===== src/rtl/gc_stream_pkg.sv =====
// Shared types for the garbler output stream packer: record type, tag codes,
// record layout at default widths and the packer FSM state.
package gc_stream_pkg;

   typedef enum logic [1:0] {
      REC_LABEL = 2'd0,
      REC_KEY   = 2'd1,
      REC_TABLE = 2'd2,
      REC_MASK  = 2'd3
   } rec_type_t;

   localparam logic [2:0] TAG_KEY       = 3'b001;
   localparam logic [2:0] TAG_TABLE     = 3'b010;
   localparam logic [2:0] TAG_MASK      = 3'b011;
   localparam int         TAG_LABEL_BIT = 2;

   localparam int GC_S = 8;
   localparam int GC_K = 128;

   // Record layout at the core's default widths; the packer builds the same
   // shape from its own S/K parameters.
   typedef struct packed {
      rec_type_t        rtype;
      logic [GC_S-1:0]  cid;
      logic [GC_S-1:0]  index;
      logic [GC_K-1:0]  data;
   } rec_t;

   typedef enum logic [1:0] {
      ST_IDLE   = 2'd0,
      ST_ACTIVE = 2'd1,
      ST_FLUSH  = 2'd2,
      ST_DONE   = 2'd3
   } state_t;

endpackage


===== src/rtl/gc_dual_push_fifo.sv =====
// Circular FIFO with two write lanes and one read port. Lane 0 lands before
// lane 1; the caller only asserts a write lane when a slot is free.
module gc_dual_push_fifo #(
   parameter int  DEPTH = 16,
   parameter type rec_t = logic [7:0]
) (
   input  logic                     clk,
   input  logic                     rst,
   input  logic                     i_wr0,
   input  rec_t                     i_rec0,
   input  logic                     i_wr1,
   input  rec_t                     i_rec1,
   input  logic                     i_pop,
   output rec_t                     o_head,
   output logic [$clog2(DEPTH):0]   o_count
);

   localparam int AW = $clog2(DEPTH);
   localparam int CW = AW + 1;

   rec_t            r_mem [DEPTH];
   logic [AW-1:0]   r_wptr;
   logic [AW-1:0]   r_rptr;
   logic [CW-1:0]   r_count;
   logic [AW-1:0]   w_wptr1;
   logic            w_pop;

   // Lane 1 takes the slot after lane 0 only when lane 0 was written.
   assign w_wptr1 = r_wptr + AW'(i_wr0);
   assign w_pop   = i_pop && (r_count != '0);

   always_ff @(posedge clk) begin
      if (i_wr0) r_mem[r_wptr]  <= i_rec0;
      if (i_wr1) r_mem[w_wptr1] <= i_rec1;
   end

   always_ff @(posedge clk) begin
      if (rst) begin
         r_wptr  <= '0;
         r_rptr  <= '0;
         r_count <= '0;
      end else begin
         r_wptr  <= r_wptr + AW'(i_wr0) + AW'(i_wr1);
         r_rptr  <= r_rptr + AW'(w_pop);
         r_count <= r_count + CW'(i_wr0) + CW'(i_wr1) - CW'(w_pop);
      end
   end

   assign o_head  = r_mem[r_rptr];
   assign o_count = r_count;

endmodule


===== src/rtl/gc_stream_packer.sv =====
// Turns the garbler's tagged two-lane output into typed records and streams
// them out one per cycle. Optional macro GC_STREAM_DROP_CNT_EN adds drop_cnt.
module gc_stream_packer
   import gc_stream_pkg::*;
#(
   parameter int S     = 8,
   parameter int K     = 128,
   parameter int CC    = 2,
   parameter int DEPTH = 16
) (
   input  logic          clk,
   input  logic          rst,
   input  logic          start,
   input  logic [2:0]    tag_t1,
   input  logic [S-1:0]  cid,
   input  logic [S-1:0]  index0_t1,
   input  logic [S-1:0]  index1_t1,
   input  logic [K-1:0]  data0_t1,
   input  logic [K-1:0]  data1_t1,
   output logic          out_valid,
   input  logic          out_ready,
   output logic [1:0]    out_type,
   output logic [S-1:0]  out_cid,
   output logic [S-1:0]  out_index,
   output logic [K-1:0]  out_data,
   output logic          done,
   output logic          overflow,
`ifdef GC_STREAM_DROP_CNT_EN
   output logic [15:0]   drop_cnt,
`endif
   output logic [1:0]    dbg_state
);

   localparam int CW = $clog2(DEPTH) + 1;

   typedef struct packed {
      rec_type_t     rtype;
      logic [S-1:0]  cid;
      logic [S-1:0]  index;
      logic [K-1:0]  data;
   } rec_w_t;

   state_t          r_state;
   state_t          w_state_nxt;
   logic            r_overflow;
   logic            w_decode_en;
   logic            w_start_acc;
   logic            w_end_run;
   logic            w_v0;
   logic            w_v1;
   logic            w_wr0;
   logic            w_wr1;
   logic            w_drop0;
   logic            w_drop1;
   rec_w_t          w_rec0;
   rec_w_t          w_rec1;
   rec_w_t          w_head;
   logic [CW-1:0]   w_count;
   logic [CW-1:0]   w_free;

   assign w_end_run   = (cid == S'(CC));
   assign w_decode_en = (r_state == ST_ACTIVE) && !w_end_run;
   assign w_start_acc = start && ((r_state == ST_IDLE) || (r_state == ST_DONE));

   always_ff @(posedge clk) begin
      if (rst) r_state <= ST_IDLE;
      else     r_state <= w_state_nxt;
   end

   always_comb begin
      w_state_nxt = r_state;
      case (r_state)
         ST_IDLE:   if (start) w_state_nxt = ST_ACTIVE;
         ST_ACTIVE: if (w_end_run) w_state_nxt = ST_FLUSH;
         ST_FLUSH:  if (w_count == '0) w_state_nxt = ST_DONE;
         ST_DONE:   if (start) w_state_nxt = ST_ACTIVE;
         default:   w_state_nxt = ST_IDLE;
      endcase
   end

   // Tag decode into up to two candidate records.
   always_comb begin
      w_v0         = 1'b0;
      w_v1         = 1'b0;
      w_rec0       = '0;
      w_rec1       = '0;
      w_rec0.cid   = cid;
      w_rec1.cid   = cid;
      w_rec0.index = index0_t1;
      w_rec1.index = index1_t1;
      w_rec0.data  = data0_t1;
      w_rec1.data  = data1_t1;
      if (w_decode_en) begin
         if (tag_t1[TAG_LABEL_BIT]) begin
            w_rec0.rtype = REC_LABEL;
            w_rec1.rtype = REC_LABEL;
            w_v0         = tag_t1[0];
            w_v1         = tag_t1[1];
         end else begin
            case (tag_t1)
               TAG_KEY: begin
                  w_rec0.rtype = REC_KEY;
                  w_rec1.rtype = REC_KEY;
                  w_rec0.index = '0;
                  w_rec1.index = S'(1);
                  w_v0         = 1'b1;
                  w_v1         = 1'b1;
               end
               TAG_TABLE: begin
                  w_rec0.rtype = REC_TABLE;
                  w_rec1.rtype = REC_TABLE;
                  w_v0         = 1'b1;
                  w_v1         = 1'b1;
               end
               TAG_MASK: begin
                  w_rec0.rtype = REC_MASK;
                  w_rec0.index = '0;
                  w_v0         = 1'b1;
               end
               default: ;
            endcase
         end
      end
   end

   // Space is judged on the registered count: a same-cycle pop frees nothing.
   assign w_free  = CW'(DEPTH) - w_count;
   assign w_wr0   = w_v0 && (w_free >= CW'(1));
   assign w_wr1   = w_v1 && (w_free >= (w_wr0 ? CW'(2) : CW'(1)));
   assign w_drop0 = w_v0 && !w_wr0;
   assign w_drop1 = w_v1 && !w_wr1;

   always_ff @(posedge clk) begin
      if (rst)                    r_overflow <= 1'b0;
      else if (w_start_acc)       r_overflow <= 1'b0;
      else if (w_drop0 | w_drop1) r_overflow <= 1'b1;
   end

`ifdef GC_STREAM_DROP_CNT_EN
   logic [15:0] r_drop_cnt;
   logic [16:0] w_drop_sum;

   assign w_drop_sum = {1'b0, r_drop_cnt} + 17'(w_drop0) + 17'(w_drop1);

   always_ff @(posedge clk) begin
      if (rst)              r_drop_cnt <= '0;
      else if (w_start_acc) r_drop_cnt <= '0;
      else                  r_drop_cnt <= w_drop_sum[16] ? 16'hFFFF : w_drop_sum[15:0];
   end

   assign drop_cnt = r_drop_cnt;
`endif

   gc_dual_push_fifo #(
      .DEPTH (DEPTH),
      .rec_t (rec_w_t)
   ) u_fifo (
      .clk     (clk),
      .rst     (rst),
      .i_wr0   (w_wr0),
      .i_rec0  (w_rec0),
      .i_wr1   (w_wr1),
      .i_rec1  (w_rec1),
      .i_pop   (out_ready),
      .o_head  (w_head),
      .o_count (w_count)
   );

   // valid/ready: a record transfers on any edge where out_valid && out_ready;
   // while out_valid is high and out_ready low the head fields do not change.
   assign out_valid = (w_count != '0);
   assign out_type  = out_valid ? w_head.rtype : 2'd0;
   assign out_cid   = out_valid ? w_head.cid   : '0;
   assign out_index = out_valid ? w_head.index : '0;
   assign out_data  = out_valid ? w_head.data  : '0;
   assign done      = (r_state == ST_DONE);
   assign overflow  = r_overflow;
   assign dbg_state = r_state;

endmodule

===== config.mk =====
export PLATFORM = asap7
export DESIGN_NAME = gc_stream_packer
export DESIGN_NICKNAME = d
export VERILOG_FILES = /design/src/rtl/gc_stream_pkg.sv /design/src/rtl/gc_dual_push_fifo.sv /design/src/rtl/gc_stream_packer.sv
export SDC_FILE = /design/constraint.sdc
export NUM_CORES = 2
export LEC_CHECK = 0
export BUFFER_PORTS_ARGS = -buffer_cell BUFx3_ASAP7_75t_R
export CORE_MARGIN = 1.2
export CORE_UTILIZATION = 39
export CORNER = BC
export DETAILED_ROUTE_END_ITERATION = 8
export SETUP_SLACK_MARGIN = 30.0
export SYNTH_ARGS = -nofsm -noshare
export SYNTH_HDL_FRONTEND = slang
export SYNTH_SLANG_ARGS = --single-unit

===== constraint.sdc =====
# times in ps, capacitances in fF
create_clock -name clk -period 740 [get_ports clk]
set_input_delay 37 -clock clk [delete_from_list [all_inputs] [get_ports clk]]
set_output_delay 37 -clock clk [all_outputs]
set_load 1 [all_outputs]

# Word level (Yosys, flattened, before mapping)
# Memories as Yosys holds them, arrays and structs flattened. A register that Yosys moved wholly into a read port is not among the register bits.
# Index checks and enable logic that the tools add are counted.
# Widths: inputs -> output; s select.
totals:
  register_bits: 16
  ram_bits: 2336
  inputBits: 287
  output_inout_bits: 151
  wordCells: 78
  n_memories: 1
classes:
  addsub: 7
  n_lt_le_gt_ge: 2
  eq_ne: 10
  n_mux: 32
  bitwise: 1
  reduce_logical: 20
mem_list:
  columns: ["memory", "depth", "word_bits", "read_ports", "rd_clocked_by_memory_dff", "wr", "line_no", "source"]
  rows:
  - ["u_fifo.r_mem", 16, 146, 1, 1, 2, "gc_dual_push_fifo.sv:21", "rec_t r_mem [DEPTH];"]
op_table:
  columns: ["cell", "n"]
  rows:
  - ["$mux 128", 1]
  - ["$mux 8", 8]
  - ["$mux 2", 9]
  - ["$add 4x1->4", 3]
  - ["$pmux 2 s3", 2]
  - ["$add 5x1->5", 2]
  - ["$mux 1", 10]
  - ["$eq 8x2->1 const B", 1]
  - ["$reduce_or 2->1", 4]
  - ["$logic_and 1x1->1", 7]
  - ["$eq 3x2->1 const B", 2]
  - ["$ge 5x1->1 const B", 1]
  - ["$ge 5x2->1", 1]
  - ["$logic_not 5->1", 1]
  - ["$reduce_bool 5->1", 1]
  - ["$sub 5x1->5", 1]
  - ["$sub 5x5->5 const A", 1]
  - ["$eq 2x2->1 const B", 2]
  - ["$mux 4", 1]
  - ["$ne 2x2->1 const B", 2]
  - ["$pmux 2 s2", 1]
  - ["$eq 3x1->1 const B", 1]
  - ["$logic_not 1->1", 3]
  - ["$reduce_and 3->1", 1]
  - ["6 further kinds", 6]

# Depth between registers and ports, before layout
depth:
  word_depth: 12
  ltp_mapped: 13
  depth_no_buf: 11

# Modules after synthesis
# Synthesis repeated with hierarchy kept, for this count alone.
unflattened:
  hier_cells: 15183
  hier_area_um2: 1883.342
modules_own_cells:
  columns: ["mod", "instances", "cells_each", "area_per_inst_um2", "seq_area_each_um2"]
  rows:
  - ["gc_dual_push_fifo", 1, 14961, 1863.105, 684.968]
  - ["gc_stream_packer", 1, 222, 20.237, 0.875]

# Least setup slack after synthesis
# Ideal clock, no wire load.
synth_timing:
  path_type: "input -> register"
  startpoint: "in cid[7]"
  endpoint: "reg u_fifo.r_count[4], in the netlist u_fifo.o_count[4]"
  setup_time_ps: 15.0
  arrival_ps: 324.1
  setup_slack_ps: 400.8
  stages: 12
  cell_sequence: "BUFx4f > OR4x1 > OR5x1 > NAND2x2 > OR3x1 > XNOR2x2 > FAx1 > FAx1 > OR4x1 > OAI21x1 > XNOR2x2 > AND2x2"
synth_between:
  elab_chain_len: 10
  elab_cells_between_ends: 12
  classes_between: "add/sub: 3; order compare: 1; eq/ne: 1; mux: 3; reduce/logical: 4"
synth_rtl:
  columns: ["element", "line_no", "source"]
  rows:
  - ["from (decl)", "gc_stream_packer.sv:15", "input logic [S-1:0] cid,"]
  - ["$eq 8x2->1 *", "gc_stream_packer.sv:61", "assign w_end_run = (cid == S'(CC));"]
  - ["$logic_not 1->1 *", "gc_stream_packer.sv:62", "assign w_decode_en = (r_state == ST_ACTIVE) && !w_end_run;"]
  - ["$logic_and 1x1->1 *", "gc_stream_packer.sv:62", null]
  - ["$mux 1", "gc_stream_packer.sv:93", "if (w_decode_en) begin"]
  - ["$logic_and 1x1->1", "gc_stream_packer.sv:128", "assign w_wr0 = w_v0 && (w_free >= CW'(1));"]
  - ["$mux 2", "gc_stream_packer.sv:129", "assign w_wr1 = w_v1 && (w_free >= (w_wr0 ? CW'(2) : CW'(1)));"]
  - ["$ge 5x2->1", "gc_stream_packer.sv:129", null]
  - ["$logic_and 1x1->1", "gc_stream_packer.sv:129", null]
  - ["$add 5x1->5 *", "gc_dual_push_fifo.sv:45", "r_count <= r_count + CW'(i_wr0) + CW'(i_wr1) - CW'(w_pop);"]
  - ["$sub 5x1->5 *", "gc_dual_push_fifo.sv:45", null]
  - ["to (signal assigned)", "gc_dual_push_fifo.sv:45", null]
  - ["to (decl)", "gc_dual_push_fifo.sv:24", "logic [CW-1:0] r_count;"]
# Mark *: on every way between the ends. The rest lies on a longest branch, timed or not.
# A chain may end at the register's enable or synchronous reset.

==> impl_metrics.json <==
{
  "num_vias": 161000,
  "tightestPinTransition_ps": 340,
  "p_switching_mw": 5.28,
  "p_leak_nw": 1470,
  "worstPathCellList": "BUFx6f -> BUFx6f -> OA211x2 -> OA211x2 -> OA21x2 -> BUFx3",
  "port_buffers": 437,
  "placed_cell_area_um2": 1870,
  "seqPwrFrac_pct": 36.6,
  "ys_seq_area_share_pct": 35.8,
  "dp_cells": 14800,
  "syn_area_um2": 1920,
  "grt-ovfl-total": 0,
  "fin_crit_sh_pct": 79.7,
  "crit_slowest_cell": "OA211x2",
  "wire_per_inst_um": 3.91,
  "reg2reg_from": "u_fifo.o_count[1]$_SDFF_PP0_",
  "synthesis.nets": 15300,
  "route.detailed.drc": 0,
  "cts_resized": 0,
  "cts_tree": "done",
  "worst_slack_ps": 150,
  "p_per_area_nw_per_um2": 8500,
  "finalInstanceArea_um2": 2090,
  "ys_async_sr_fraction_pct": 0,
  "grtUsagem2_pct": 34.3,
  "ys.flop_type": "DFFHQNx1",
  "antenna_left": 0,
  "dp_slack_ps": 195,
  "netlist.area_leader.share_pct": 35.8,
  "holdWs_ps": 26.7,
  "numCtsBuffers": 137,
  "ir_drop_mv": 5.14,
  "rows": 259,
  "grtUsagem3_pct": 29.5,
  "total_power_mw": 17.8,
  "gp_congestion": 0.576,
  "io_pins": 438,
  "rr_worst_depth": 9,
  "synth_top_area_cell": "DFFHQNx1",
  "period_needed_ps": 590,
  "startpoint": "u_fifo.r_rptr[1]$_SDFF_PP0_",
  "ys_ff_latch": 2352,
  "critPathMaxStageDelay_ps": 95,
  "drtPass1Iterations": 8,
  "intPower_mw": 12.5,
  "whs_endpoint": "u_fifo.r_mem[14][42]$_DFFE_PP_",
  "violations": "max-slew violations",
  "synth_area_leaders": "DFFHQNx1 36%, AO221x1 8.8%, OA21x2 8.2%, NOR2x1 7.2%, AND2x2 5.9%",
  "fin_nets": 16400,
  "grt_pass1_vias": 138000,
  "hold_viol_final": 0,
  "critPathKind": "flop to primary output",
  "insertion_delay_ps": 105,
  "clkPwrFrac_pct": 26.7,
  "m4_usage_pct": 3.78,
  "slew_violations": 14,
  "regArea_um2": 686,
  "holdCritStartpoint": "data0_t1[42]",
  "grt_pass1_wl_mm": 92.3,
  "critPathTopFamily": "compound AO/OA/AOI/OAI gates",
  "syn_area_per_cell_um2": 0.127,
  "status": "finished, violations left",
  "syn_to_final_growth_pct": 9.16,
  "clk_pin_slew_worst_paths_ps": 19,
  "grt.busiest_layer": "M2",
  "multi_input_area_um2": 1070,
  "fp.dieH_um": 72.5,
  "htreeDepth": 4,
  "power_frac_comb_pct": 36.7,
  "routed_wl_mm": 66.6,
  "max_freq_ghz": 1.70,
  "critPathMaxFanout": 95,
  "diodes": 0,
  "yosys-top-cells-count": "2352 x DFFHQNx1, 1583 x NOR2x1, 1551 x BUFx2",
  "cp.arrival_ps": 553,
  "dieArea_um2": 5260,
  "hp-class": "primary input to flop",
  "synthDistinctLibCells": 46,
  "drv_cap": 0,
  "num-fill-cells": 24500,
  "finalSetupViolations": 0,
  "worstSetupEndpointType": "primary output",
  "reg2reg_setup_slack_ps": 171,
  "cts-root-buf": "BUFx16f",
  "grt_max_degree": 124,
  "skew_ps": 12.6,
  "post-route-util_pct": 42.8,
  "avgViaCountPerCell": 9.46,
  "die_w_um": 72.5,
  "rsz0062_at_grt": "no",
  "relSlewSlack_pct": -6.33,
  "yosys_warnings": 1,
  "timing.setup.tns_ps": 0,
  "path_buf_inv": 3,
  "whs_path_depth": 7,
  "cts.sinks": 2352,
  "initialDrtViolationCount": 5504,
  "layout-drive-gt1-share_pct": 42.8,
  "switching_share_pct": 29.6,
  "dpl.hpwl_mm": 36.0,
  "cp_data_required_time_ps": 703,
  "fin_cells": 17000,
  "synthCells": 15100,
  "initial_utilization_pct": 39.2,
  "coreArea_um2": 4900,
  "synth_most_common_cell": "DFFHQNx1",
  "grtUsageTotal_pct": 14.4,
  "clk_path_buf_depth": 4,
  "reg2reg_to": "u_fifo.r_mem[0][129]$_DFFE_PP_",
  "cp-start-kind": "flop"
}
-- area by class of cell --
class | instances | area share [%]
clock inverters | 35 | 0.222
multi-input cells | 10400 | 51.1
well taps | 779 | 1.08
flip-flops and latches | 2352 | 32.8
inverters | 451 | 0.950
repair buffers | 2785 | 10.6
clock buffers | 205 | 3.35
-- layer usage --
layer / up-vias / share of wire [%] / wire (um)
M4: 1064 / 14 / 9370
M3: 14400 / 48 / 32100
M2: 90300 / 36 / 23700
M1: 55400 / - / -
M7: - / 0.029 / 19
M6: 6 / 0.014 / 9
M5: 20 / 2.2 / 1480
-- worst reg2reg max path: stages (launching register included) --
cell,delay (ps)
DFFHQNx1,56
AND4x1,32
NAND2x1,27
AND2x2,28
AND3x4,44
OA21x2,84
NAND2x2,111
BUFx3,70
OA211x2,92
AOI21x1,10
-- registers in the layout (all words and copies together), names as in the netlist --
| signal | cells |
|---|---|
| overflow | 1 |
| u_fifo.o_count | 5 |
| u_fifo.r_wptr | 4 |
| u_fifo.r_mem | 2336 |
| u_fifo.r_rptr | 4 |
| dbg_state | 2 |
-- how the worst max path moves through the flow --
stage,to,slack [ps],cells after the start
finish,out_data[97],150,6
global route,out_data[97],145,6
CTS,out_data[57],161,9
detailed placement,u_fifo.r_mem[10][99]$_DFFE_PP_,195,10
global placement,u_fifo.r_mem[10][99]$_DFFE_PP_,196,10
floorplan,u_fifo.o_count[4]$_SDFF_PP0_,401,12
-- logic make-up after synthesis --
| logic type | share of synthesized area (%) |
|---|---|
| AOI/OAI and AO/OA | 33.6 |
| and+or+nand+nor | 21.9 |
| DFF | 35.8 |
| buffers and inverters | 8.60 |
| xor gates and xnor gates | 0.0836 |
| adders and majority gates | 0.0281 |
-- power groups by stage --
stage	sequential [mW]	combinational, mW	clock [mW]
after detailed placement	6.68	6.06	0
after floorplan	6.62	4.89	0
after CTS	6.52	6.46	4.75
final	6.51	6.53	4.76
after global placement	6.68	6.05	0
after global routing	6.54	6.75	4.89
-- timing repair --
action / 4_1_cts / 5_1_grt
hold buffers: 2045 / 0
setup buffers: 0 / 0
hold endpoints to repair: 2350 / 0
-- layout by cell type (no fill, tap or decap), types with 3 or more instances in the layout --
cell type and instances:
NOR2x1 1583, BUFx4f 27, AND5x2 3, INVx5 6
AND2x2 1290, AOI21x1 301, OA21x2 1543, CKINVDCx5p33 3
BUFx24 129, INVx3 20, DFFHQNx3 4, OR2x2 3
AO21x2 6, BUFx6f 119, AO21x1 1089, OR3x1 508
BUFx16f 19, BUFx3 619, AO221x1 1164, AND3x4 5
AND2x4 12, NAND2x1 853, OA211x2 840, BUFx2 2060
AND4x2 8, OR5x1 4, INVx1 445, AO221x2 189
OAI21x1 491, XNOR2x2 8, AND3x1 499, NAND2x2 11
OR4x1 3, INVx8 8, BUFx12 17, DFFHQNx1 2348
(Power assumes the default switching activity.)
